**src/rtl/detect_sched_if.sv**
```systemverilog
// detect_sched_if: requester-side bus of the detector scheduler.
//   req           per-lane level request, held until done
//   frame_data    lane r's frame at [r*2*SYMS +: 2*SYMS], symbol i at [2i+1:2i]
//   gnt, done     one-hot grant (CLEAR..REPORT) and one-cycle completion pulse
//   result_*      captured detector flags, valid with done, held until next REPORT
interface detect_sched_if #(
  parameter int NUM_REQ = 4,
  parameter int SYMS = 4
);
  logic [NUM_REQ-1:0] req;
  logic [NUM_REQ*2*SYMS-1:0] frame_data;
  logic [NUM_REQ-1:0] gnt;
  logic [NUM_REQ-1:0] done;
  logic result_first;
  logic result_second;
  modport master (output req, frame_data, input gnt, done, result_first, result_second);
  modport slave (input req, frame_data, output gnt, done, result_first, result_second);
endinterface

```
**src/rtl/detect_sched.sv**
```systemverilog
// detect_sched: round-robin sharing of one E-then-C letter detector among NUM_REQ requesters.
//   clk, rst_n       clock and asynchronous active-low reset
//   bus              requester bus (req, frame_data, gnt, done, result_first/second)
//   DetMSB, DetLSB   symbol streamed to the detector, det_clr its clear strobe
//   first/second_letter_detected  detector flags, sampled on the last WAIT cycle
//   busy             high whenever not IDLE
//   Macro DETECT_SCHED_STATS_EN adds saturating frame_cnt / hit_cnt outputs.
module detect_sched #(
  parameter int NUM_REQ = 4,
  parameter int SYMS = 4,
  parameter int RESULT_LAT = 2
) (
  input  logic clk,
  input  logic rst_n,
  detect_sched_if.slave bus,
  output logic DetMSB,
  output logic DetLSB,
  output logic det_clr,
  input  logic first_letter_detected,
  input  logic second_letter_detected,
  output logic busy
`ifdef DETECT_SCHED_STATS_EN
  ,
  output logic [15:0] frame_cnt,
  output logic [15:0] hit_cnt
`endif
);
  localparam int IW = $clog2(NUM_REQ);
  localparam int W = 2 * SYMS;
  localparam logic [2:0] IDLE = 3'd0, CLEAR = 3'd1, STREAM = 3'd2, WAIT = 3'd3, REPORT = 3'd4;
  logic [2:0] state;
  logic [3:0] cnt;
  logic [IW-1:0] last, idx, sel;
  logic hit;
  logic [W-1:0] frame, sel_frame;
  // Scan downward so the closest set bit after last wins.
  always_comb begin
    sel = '0;
    hit = 1'b0;
    for (int k = NUM_REQ; k >= 1; k--)
      if (bus.req[IW'((int'(last) + k) % NUM_REQ)]) begin
        sel = IW'((int'(last) + k) % NUM_REQ);
        hit = 1'b1;
      end
  end
  always_comb begin
    sel_frame = '0;
    for (int r = 0; r < NUM_REQ; r++)
      if (sel == IW'(r)) sel_frame = bus.frame_data[r*W +: W];
  end
  // Latched frame is consumed as a shift register, symbol 0 first.
  always_ff @(posedge clk or negedge rst_n)
    if (!rst_n) begin
      state <= IDLE;
      cnt <= '0;
      last <= IW'(NUM_REQ - 1);
      idx <= '0;
      frame <= '0;
      bus.gnt <= '0;
      bus.done <= '0;
      bus.result_first <= 1'b0;
      bus.result_second <= 1'b0;
      det_clr <= 1'b0;
      DetMSB <= 1'b0;
      DetLSB <= 1'b0;
      busy <= 1'b0;
`ifdef DETECT_SCHED_STATS_EN
      frame_cnt <= '0;
      hit_cnt <= '0;
`endif
    end else begin
      det_clr <= 1'b0;
      DetMSB <= 1'b0;
      DetLSB <= 1'b0;
      bus.done <= '0;
      case (state)
        IDLE: if (hit) begin
          state <= CLEAR;
          busy <= 1'b1;
          idx <= sel;
          frame <= sel_frame;
          bus.gnt <= NUM_REQ'(1) << sel;
          det_clr <= 1'b1;
        end
        CLEAR: begin
          state <= STREAM;
          cnt <= '0;
          {DetMSB, DetLSB} <= frame[1:0];
          frame <= frame >> 2;
        end
        STREAM: if (cnt == 4'(SYMS - 1)) begin
          state <= WAIT;
          cnt <= '0;
        end else begin
          cnt <= cnt + 4'd1;
          {DetMSB, DetLSB} <= frame[1:0];
          frame <= frame >> 2;
        end
        WAIT: if (cnt == 4'(RESULT_LAT - 1)) begin
          state <= REPORT;
          bus.result_first <= first_letter_detected;
          bus.result_second <= second_letter_detected;
          bus.done <= bus.gnt;
        end else cnt <= cnt + 4'd1;
        REPORT: begin
          state <= IDLE;
          busy <= 1'b0;
          bus.gnt <= '0;
          last <= idx;
`ifdef DETECT_SCHED_STATS_EN
          frame_cnt <= frame_cnt == 16'hFFFF ? frame_cnt : frame_cnt + 16'd1;
          hit_cnt <= bus.result_second && hit_cnt != 16'hFFFF ? hit_cnt + 16'd1 : hit_cnt;
`endif
        end
        default: state <= IDLE;
      endcase
    end
endmodule

```
**src/flat_wrapper.sv**
```systemverilog
// flat-port wrapper written by rule: the top's interface ports become plain ports
module detect_sched_flat 
#(
  parameter int NUM_REQ = 4,
  parameter int SYMS = 4,
  parameter int RESULT_LAT = 2
)
  (clk, rst_n, DetMSB, DetLSB, det_clr, first_letter_detected, second_letter_detected, busy, bus_req, bus_frame_data, bus_gnt, bus_done, bus_result_first, bus_result_second);
  detect_sched_if #(.NUM_REQ(NUM_REQ), .SYMS(SYMS)) bus_i ();
  input  logic clk;
  input  logic rst_n;
  output logic DetMSB;
  output logic DetLSB;
  output logic det_clr;
  input  logic first_letter_detected;
  input  logic second_letter_detected;
  output logic busy;
  input wire logic [$bits(bus_i.req)-1:0] bus_req;
  input wire logic [$bits(bus_i.frame_data)-1:0] bus_frame_data;
  output wire logic [$bits(bus_i.gnt)-1:0] bus_gnt;
  output wire logic [$bits(bus_i.done)-1:0] bus_done;
  output wire logic [$bits(bus_i.result_first)-1:0] bus_result_first;
  output wire logic [$bits(bus_i.result_second)-1:0] bus_result_second;
  assign bus_i.req = bus_req;
  assign bus_i.frame_data = bus_frame_data;
  assign bus_gnt = bus_i.gnt;
  assign bus_done = bus_i.done;
  assign bus_result_first = bus_i.result_first;
  assign bus_result_second = bus_i.result_second;
  detect_sched #(.NUM_REQ(NUM_REQ), .SYMS(SYMS), .RESULT_LAT(RESULT_LAT)) u_core (.clk(clk), .rst_n(rst_n), .bus(bus_i), .DetMSB(DetMSB), .DetLSB(DetLSB), .det_clr(det_clr), .first_letter_detected(first_letter_detected), .second_letter_detected(second_letter_detected), .busy(busy));
endmodule
```
**config.mk**
```make
export PLATFORM = asap7
export DESIGN_NAME = detect_sched_flat
export DESIGN_NICKNAME = d
export VERILOG_FILES = /design/src/rtl/detect_sched_if.sv /design/src/rtl/detect_sched.sv /design/src/flat_wrapper.sv
export SDC_FILE = /design/constraint.sdc
export NUM_CORES = 1
export LEC_CHECK = 0
export ABC_AREA = 1
export BUFFER_PORTS_ARGS = -buffer_cell BUFx4_ASAP7_75t_R
export CORE_MARGIN = 2
export CORE_UTILIZATION = 52
export CORNER = BC
export CTS_BUF_LIST = BUFx8_ASAP7_75t_R
export CTS_CLUSTER_SIZE = 40
export DETAILED_ROUTE_END_ITERATION = 16
export PLACE_DENSITY = 0.89
export REMOVE_ABC_BUFFERS = 1
export SYNTH_ARGS = -nofsm -noshare
export SYNTH_HDL_FRONTEND = slang
export SYNTH_SLANG_ARGS = --single-unit
```
**constraint.sdc**
```tcl
# times in ps, capacitances in fF
create_clock -name clk -period 235 [get_ports clk]
set_input_delay 47 -clock clk [delete_from_list [all_inputs] [get_ports clk]]
set_output_delay 47 -clock clk [all_outputs]
set_load 1 [all_outputs]
```
==> parameters.txt, run 1 <==
Parameter                              Value

Floorplan
  Die Span X    12.0 um
  Die area    144 um2
  Initial core utilization    0.536
  Placement row count    29
  Ports placed on the boundary    54
  Chip Height    12.0 um
  Total core area    between 60 and 70 um2

Logic synthesis
  Top area cells in the synthesized netlist    DFFASRHQNx1, NAND2x1, OAI21x1, NOR2x1, INVx1
  Summed instance area of the synthesized netlist    33.3 um2
  Distinct cell type count of the synthesized netlist    30
  Cell accounting for the most synthesized area    DFFASRHQNx1
  Mean post-synth cell area    0.125 um2
  Area fraction of the dominant cell type after synthesis    0.376
  Synthesized netlist cell count    266
  Flip-flop and latch count after synthesis    33
  Share of the yosys chip area belonging to registers    0.376
  Yosys warns    1

Routing
  Number of DRC markers after the initial detailed-route iteration    52
  Number of remaining DRC errors    0
  Pre-antenna DRT Iters    2
  Total length of routed wires    759 um
  Via count normalized by instance count    5.92
  Count of antenna-violating nets left after detailed routing    0
  Avg WL per Cell    about 1.7 um
  Vias after detailed routing    ~2600

Worst hold path
  Type of the tightest min-delay check    input port to async pin

Power
  Pwr dens    ~37000 nW/um2
  Leak Pwr    around 0.026 uW
  Max rail drop VDD    around 9.2 mV
  Total power consumption of the routed design    between 1500 and 2000 uW

STA
  Ratio of final minimum period to clock period    1.07
  Worst-Margin Slew    64.5 ps
  Worst Setup Slack, final    -16.1 ps
  Number of setup violations in the final report    11
  FMAX    3.98 GHz
  Final Critical Period    251 ps
  RSZ-0062 raised after global routing    true
  TNS Setup    -136 ps
  Max-slew violations    0
  Final Skew    around 1.4 ps
  Final-report hold violation count    0
  Headroom to the max-slew limit    0.799

Layout
  Share of post-route cells with drive strength above 1    0.362
  Filler Cells Inserted    311
  Sequential cell area    12.5 um2
  Area growth syn-to-layout    38.9%
  N_diodes    0
  Final #Nets    ~430
  Area of the multi-input gates    18.2 um2

Setup path
  Crit path required time    257 ps
  CP arrival    273 ps
  Startpoint class of the critical path    flip-flop
  Highest fanout seen on the critical path    6
  Worst setup path class    flip-flop to flip-flop
  Critical path capture point type    flip-flop

Clock tree
  Clk root buf    BUFx8
  CTS buffer count    5
  Longest Clk Path Bufs    2
  Clock insertion delay at the later pin of the skew report    about 35 ps
  Number of levels the H-tree was split into    2
  Number of clock sinks    33
  Clock slew at reported path FFs    11 ps
  TritonCTS clock tree    done

GRT
  Sum of overflow across all layers after global routing    0
  Maximum number of pins on one net before global-route repair    34
  Total track usage    0.0649
  Global-route wire length before repair    1.25 mm
  Via count of the first global-routing pass    2540

Run status
  Failing checks    negative setup slack
  Outcome    complete, but fails checks

Placed design
  HPWL after detailed placement    roughly 600 um
  GPL Wtd Cong    0.559
  Count of input and output buffers    53

Flow run
  Count of maximum capacitance violations    0
-- per-stage QoR --
stage,cell area [um2],utilization,cells,hold WS (ps),setup WS [ps]
CTS,45.8,0.736,443,22.5,-13.5
finish,46.2,0.744,445,21.5,-16.1
global route,46.2,0.744,445,21.4,-25.7
floorplan,34.1,-,293,21.2,-64.8
global placement,43.5,0.700,429,37.8,-9.36
detailed placement,43.5,0.700,429,39.2,-18.1
-- cell families after synthesis --
| group | after synthesis | share of synthesized area |
|---|---|---|
| DFF | 33 | 0.376 |
| buffers and inverters | 60 | 0.0937 |
| xor gates and xnor gates | 3 | 0.0144 |
| and+or+nand+nor | 103 | 0.294 |
| other | 1 | 0.00131 |
| AOI/OAI and AO/OA | 66 | 0.221 |
-- cells in the final DEF, fill, tap and decap left out, types with 2 or more instances in the layout --
cell	Yosys	final
TIEHIx1	1	33
NOR2x2	1	2
AND2x2	12	11
AND3x1	3	2
XOR2x2	2	2
NAND2x1	41	35
DFFASRHQNx1	33	33
AO32x1	5	5
INVx2	2	5
NOR3x1	6	6
AOI21x1	7	7
AO21x1	15	15
OAI22x1	4	4
INVx1	52	50
OAI21x1	28	28
OA21x2	5	5
BUFx3	1	26
BUFx8	0	6
BUFx4	0	53
NAND2x2	2	8
NOR2x1	27	26
BUFx6f	1	7
AND4x2	5	5
OR2x2	4	4
-- cell type report --
type | count | share of cell area
Sequential cell | 33 | 0.270
Tie cell | 33 | 0.0312
Clock buffer | 6 | 0.0227
Multi-Input combinational cell | 172 | 0.394
Tap cell | 58 | 0.0366
Timing Repair Buffer | 86 | 0.188
Clock inverter | 2 | 0.00252
Inverter | 55 | 0.0545
-- metal layers --
layer  vias to the layer above  track usage  wire, um
M1                        1047            -         -
M2                        1382        0.140       270
M3                         178        0.128       361
M4                          28       0.0297        99
M5                           0       0.0188        27
M6                           0            0         0
M7                           -            0         0
-- cells in the mapped netlist (all sizes together) --
cell and n:
OA211 1, XNOR2 1, AO21 15, OR2 4
BUF 5, NAND2 43, DFFASRHQN 33, AO32 5
OA21 5, AND3 3, OAI21 28, OR3 1
XOR2 2, AND2 12, AOI21 7, INV 55
NOR2 28, AND4 5, AOI211 1, OR4 1
NOR3 6, TIEHI 1, OAI22 4
-- worst max-delay path, stage by stage, from the launching register on --
cell	delay, ps
DFFASRHQNx1	46
BUFx6f	20
BUFx6f	13
NAND2x2	8
OAI21x1	14
NAND2x1	16
AOI21x1	10
OAI21x1	30
INVx4	9
AOI21x1	24
NAND2x1	10
NAND2x1	13
NOR3x1	10
OAI21x1	10
-- flip-flops by register name, summed over array words and instances, names as in the netlist, 2 cells and up --
signal           cells
u_core.bus.done      4
u_core.frame         8
u_core.state         3
u_core.bus.gnt       4
u_core.last          2
u_core.idx           2
u_core.cnt           4
-- worst paths after layout --
check / slack, ps / endpoint / start / depth (start not counted)
hold reg to reg: 39 / u_core.frame[7] / u_core.frame[7] / 1
min in group clk: 30 / u_core.bus.result_first / first_letter_detected / 2
setup reg to reg: -16 / u_core.frame[5] / u_core.last[0] / 13
hold / removal: 21 / u_core.cnt[2] / rst_n / 1
max in group asynchronous: 183 / u_core.last[1] / rst_n / 1
setup / recovery: -16 / u_core.frame[5] / u_core.last[0] / 13
-- report_power, final --
| group | switching [uW] | internal (uW) |
|---|---|---|
| Clock | 79.6 | 118 |
| Sequential | 55.7 | 311 |
| Combinational | 632 | 535 |
-- what timing repair did --
action                     CTS  global route
hold buffers                 0             0
resized for setup           10             6
hold endpoints to repair     0             0
setup endpoints to repair   10            13
setup buffers                6             2
pin swaps                   26            10
Note: power is estimated with default switching activity, not from simulation.
==> run 2, diff against run 1 <==
--- a/config.mk
+++ b/config.mk
@@ -13,7 +13,7 @@
 export CTS_BUF_LIST = BUFx8_ASAP7_75t_R
 export CTS_CLUSTER_SIZE = 40
 export DETAILED_ROUTE_END_ITERATION = 16
-export PLACE_DENSITY = 0.89
+export PLACE_DENSITY = 0.86
 export REMOVE_ABC_BUFFERS = 1
 export SYNTH_ARGS = -nofsm -noshare
 export SYNTH_HDL_FRONTEND = slang
==> parameters.txt, run 2 (same netlist as run 1, synthesis figures left out) <==
Parameter                              Value

Setup path
  Number of cells on the worst reg-to-reg path    11
  Startpoint class of the critical path    flip-flop
  Reg-to-Reg End    u_core.frame[0]
  Highest fanout seen on the critical path    7
  Worst setup path class    flip-flop to flip-flop
  Crit path required time    257 ps
  Critical Path Source    u_core.last[0]
  Critical path capture point type    flip-flop
  Worst R2R Start    u_core.last[0]
  CP arrival    272 ps
  Setup slack of the worst register-to-register path    -15 ps

STA
  Max-slew violations    0
  FMAX    4.00 GHz
  Worst-Margin Slew    63.6 ps
  Number of setup violations in the final report    9
  Headroom to the max-slew limit    0.801
  Final Critical Period    between 200 and 300 ps
  Worst Setup Slack, final    -15.2 ps
  TNS Setup    -93.3 ps
  RSZ-0062 raised after global routing    true
  Final-report hold violation count    0
  Final Skew    approximately 1.5 ps
  Ratio of final minimum period to clock period    1.06

Layout
  Final #Nets    422
  Highest-count cells in the layout ignoring fill and taps    BUFx4, INVx1, NAND2x1
  Largest Register    u_core.frame
  Most frequent standard cell in the layout excluding fill and tap cells    BUFx4
  Share of post-route cells with drive strength above 1    0.339
  Final design area excluding fillers    45.2 um2
  N_diodes    0
  Flip-flop count of the largest register after layout    8
  Area growth syn-to-layout    35.8%

Placed design
  HPWL after detailed placement    593 um
  Post-detailed-placement cell area    43.3 um2
  GPL Wtd Cong    0.529
  Count of input and output buffers    53

Clock tree
  Number of levels the H-tree was split into    2
  Clock insertion delay at the later pin of the skew report    36 ps
  TritonCTS clock tree    done
  CTS buffer count    5
  Clk root buf    BUFx8
  Longest Clk Path Bufs    2
  Clock slew at reported path FFs    11 ps
  Number of hold buffers added after CTS    0
  Number of clock sinks    33

Routing
  Total length of routed wires    735 um
  Number of DRC markers after the initial detailed-route iteration    57
  Count of antenna-violating nets left after detailed routing    0
  Number of remaining DRC errors    0
  Pre-antenna DRT Iters    3
  Avg WL per Cell    between 1.5 and 2 um
  Via count normalized by instance count    5.84
  Vias after detailed routing    2577

Power
  Pwr dens    37300 nW/um2
  Total power consumption of the routed design    1690 uW
  Leak Pwr    0.0243 uW
  Max rail drop VDD    9.11 mV

Floorplan
  Chip Height    between 10 and 15 um
  Ports placed on the boundary    54
  Total core area    62.2 um2
  Initial core utilization    0.536
  Placement row count    29
  Die Span X    12.0 um
  Die area    144 um2

GRT
  Total track usage    0.0614
  Global-route wire length before repair    1.20 mm
  Via count of the first global-routing pass    2488
  Sum of overflow across all layers after global routing    0
  Maximum number of pins on one net before global-route repair    34

Flow run
  Count of maximum capacitance violations    0

Run status
  Outcome    complete, but fails checks
  Failing checks    negative setup slack

Worst hold path
  Type of the tightest min-delay check    input port to async pin
-- run 2: changes by cell type in the layout (fill, tap and decap cells not counted), sizes merged --
cell | before | now
INV | 57 | 58
BUF | 92 | 87
-- run 2: through the flow --
| step | instances | util | hold slack (ps) | worst slack, ps |
|---|---|---|---|---|
| after floorplan | 293 | - | 21.2 | -64.8 |
| after global placement | 427 | 0.696 | 37.9 | -14.8 |
| after detailed placement | 427 | 0.696 | 38.2 | -16.7 |
| after CTS | 440 | 0.724 | 22.9 | -12.4 |
| after global routing | 441 | 0.728 | 21.6 | -21.5 |
| final | 441 | 0.728 | 20.9 | -15.2 |
-- run 2: worst max path at each step --
| stage | end | slack [ps] | cells past startpoint |
|---|---|---|---|
| finish | u_core.frame[0] | -15 | 11 |
| global route | u_core.frame[0] | -22 | 12 |
| CTS | u_core.frame[0] | -12 | 10 |
| detailed placement | u_core.frame[1] | -17 | 13 |
| global placement | u_core.frame[1] | -15 | 13 |
| floorplan | u_core.frame[0] | -65 | 13 |
-- run 2: routing by layer --
layer  part of all wire  vias up  global-route usage  routed length (um)
M1                    -     1039                   -                   -
M2                 0.37     1365               0.128                 274
M3                 0.48      146               0.126                 356
M4                0.095       27              0.0259                  70
M5                0.045        0              0.0186                  33
M6                    0        0                   0                   0
M7                    0        -                   0                   0
-- run 2: layout make-up --
| class | instances | area [um2] |
|---|---|---|
| fillers | 324 | 16.9 |
| clock buffers | 5 | 0.875 |
| well taps | 58 | 1.69 |
| inverters | 55 | 2.52 |
| flip-flops and latches | 33 | 12.5 |
| repair buffers | 82 | 8.12 |
| multi-input cells | 172 | 17.9 |
| tie cells | 33 | 1.44 |
| clock inverters | 3 | 0.204 |
-- run 2: timing repair --
action                     in CTS  in global routing
setup endpoints to repair       9                  9
cloned                          1                  0
gates resized for setup         5                  4
pin swaps                      19                  1
setup buffers                   4                  1
-- run 2: worst max-delay path, stage by stage (launching register included) --
cell and delay (ps):
DFFASRHQNx1 45, BUFx6f 19, XNOR2x2 34, NAND2x2 15, NAND2x1 9, AOI21x1 19, NAND2x1 16, AOI21x1 27
NAND2x1 13, NAND2x1 12, NOR3x1 14, OAI21x1 10
-- run 2: power breakdown --
part | total, uW | switching, uW | internal, uW
registers | 366 | 55.1 | 311
clock network | 184 | 82.3 | 101
logic | 1140 | 624 | 512
total | 1690 | 761 | 924
==> run 3, diff against run 2 <==
--- a/config.mk
+++ b/config.mk
@@ -5,7 +5,7 @@
 export SDC_FILE = /design/constraint.sdc
 export NUM_CORES = 1
 export LEC_CHECK = 0
-export ABC_AREA = 1
+export ABC_AREA = 0
 export BUFFER_PORTS_ARGS = -buffer_cell BUFx4_ASAP7_75t_R
 export CORE_MARGIN = 2
 export CORE_UTILIZATION = 52
==> parameters.txt, run 3 <==
Parameter                              Value

Run status
  Outcome    completed

Setup path
  Longest individual stage delay on the worst path    63 ps
  Critical path capture point type    flip-flop
  Setup slack of the worst register-to-register path    18 ps
  CP arrival    239 ps
  Worst setup path class    flip-flop to flip-flop
  CP max stage cell    DFFASRHQNx1
  Crit path required time    about 260 ps
  Startpoint class of the critical path    flip-flop
  Chain of cells forming the critical path    BUFx3, AND3x1, AO221x1, AO32x1, AO211x2
  Highest fanout seen on the critical path    10

Logic synthesis
  Top area cells in the synthesized netlist    DFFASRHQNx1, OA211x2, AND3x1, OA31x2, NOR2x1
  Summed instance area of the synthesized netlist    approximately 34 um2
  Most common cell in the synthesized netlist    DFFASRHQNx1
  Mean post-synth cell area    0.139 um2
  Most frequently used flop master after synthesis    DFFASRHQNx1
  Distinct cell type count of the synthesized netlist    37
  Area fraction of the dominant cell type after synthesis    0.365
  Commonest cells in the netlist    DFFASRHQNx1, INVx1, AND3x1
  Cell accounting for the most synthesized area    DFFASRHQNx1
  Flip-flop and latch count after synthesis    33
  Synthesized netlist cell count    246
  Share of flip-flops with an asynchronous set or reset    1.00
  Share of the yosys chip area belonging to registers    0.365
  Yosys warns    1

Placed design
  HPWL after detailed placement    a little over 600 um
  Count of input and output buffers    53
  Post-detailed-placement cell area    41.9 um2
  GPL Wtd Cong    0.542

STA
  FMAX    4.61 GHz
  TNS Setup    0 ps
  Max-slew violations    0
  Final Critical Period    217 ps
  Final-report hold violation count    0
  Ratio of final minimum period to clock period    0.923
  Final Skew    1.90 ps
  Headroom to the max-slew limit    0.792
  Number of setup violations in the final report    0
  Worst hold margin    about 20 ps
  Worst-Margin Slew    66.6 ps
  RSZ-0062 raised after global routing    false

Layout
  Highest-count cells in the layout ignoring fill and taps    BUFx4, DFFASRHQNx1, TIEHIx1
  Final #Nets    370
  Flip-flop count of the largest register after layout    8
  Most frequent standard cell in the layout excluding fill and tap cells    BUFx4
  N_diodes    0
  Final design area excluding fillers    43.0 um2
  Largest Register    u_core.frame
  Filler Cells Inserted    340
  Share of post-route cells with drive strength above 1    0.426
  Area growth syn-to-layout    25.4%

Clock tree
  Number of hold buffers added after CTS    0
  TritonCTS clock tree    done
  Number of clock sinks    33
  Longest Clk Path Bufs    2
  Clock insertion delay at the later pin of the skew report    36 ps
  Setup bufs post-CTS    0
  Number of levels the H-tree was split into    2
  CTS buffer count    5
  Clock slew at reported path FFs    between 10 and 15 ps
  Resized cells post-CTS    0
  Clk root buf    BUFx8

Routing
  Routed wl M4    119 um
  Via count normalized by instance count    ~7
  Number of DRC markers after the initial detailed-route iteration    52
  Pre-antenna DRT Iters    2
  Total length of routed wires    760 um
  Avg WL per Cell    just under 2 um
  Count of antenna-violating nets left after detailed routing    0
  Vias after detailed routing    2713
  Number of remaining DRC errors    0
  Total M3 wirelength after detailed routing    359 um
  Routed length on M2    267 um

GRT
  Total track usage    0.0625
  Via count of the first global-routing pass    between 2000 and 2500
  Global-route wire length before repair    between 1 and 1.5 mm
  Sum of overflow across all layers after global routing    0
  Maximum number of pins on one net before global-route repair    34

Floorplan
  Initial core utilization    0.545
  Ports placed on the boundary    54
  Die area    147 um2
  Die Span X    between 10 and 15 um
  Placement row count    29
  Chip Height    12.1 um
  Total core area    between 60 and 70 um2

Flow run
  Count of maximum capacitance violations    0

Worst hold path
  Type of the tightest min-delay check    input port to async pin

Power
  Pwr dens    around 34000 nW/um2
  Max rail drop VDD    around 6.4 mV
  Leak Pwr    0.0221 uW
[run 3: where the power goes]
group | total, uW | internal [uW] | switching, uW
logic | 864 | 463 | 402
registers | 396 | 318 | 78.0
clock network | 182 | 102 | 79.9
total | 1440 | 883 | 560
[run 3: worst paths after layout]
check | startpoint | endpoint | depth (start not counted)
setup / recovery | u_core.last[1] | u_core.frame[2] | 5
hold / removal | rst_n | u_core.bus.done[2] | 1
setup reg to reg | u_core.last[1] | u_core.frame[2] | 5
hold reg to reg | u_core.bus.gnt[1] | u_core.bus.done[1] | 1
max in group asynchronous | rst_n | u_core.last[1] | 1
min in group clk | first_letter_detected | u_core.bus.result_first | 2
[run 3: worst max-delay path, delay by kind of cell, from the launching register on]
| family | cells | cell delay [ps] |
|---|---|---|
| AND/OR/NAND/NOR | 1 | 27 |
| buffers and inverters | 1 | 25 |
| AO/OA/AOI/OAI | 3 | 87 |
| flip-flops | 1 | 63 |
[run 3: layout make-up]
class / count / area (um2) / share of cell area
multi-input cells: 163 / 18.6 / 0.433
clock buffers: 5 / 0.875 / 0.0203
well taps: 58 / 1.69 / 0.0393
clock inverters: 3 / 0.204 / 0.00475
flip-flops and latches: 33 / 12.5 / 0.291
repair buffers: 63 / 6.28 / 0.146
tie cells: 33 / 1.44 / 0.0336
inverters: 31 / 1.39 / 0.0322
[run 3: cells by family after synthesis]
group / count (synthesis) / share of synthesized area
compound gates: 80 / 0.314
simple gates: 79 / 0.210
buf+inv: 49 / 0.0914
flops: 33 / 0.365
xor+xnor: 4 / 0.0187
other cells: 1 / 0.00127
[run 3: per-stage QoR]
stage	std cells	utilization	total power, uW	worst slack (ps)
final	389	0.683	1440	18.2
after global routing	389	0.683	1490	13.7
after CTS	389	0.683	1440	19.9
after detailed placement	381	0.666	1260	16.9
after global placement	381	0.666	1250	16.5
after floorplan	260	-	1070	-6.64
[run 3: metal layers]
metal | track usage | part of all wire
M7 | 0 | 0
M6 | 0 | 0
M5 | 0.0164 | 0.018
M4 | 0.0326 | 0.16
M3 | 0.120 | 0.47
M2 | 0.137 | 0.35
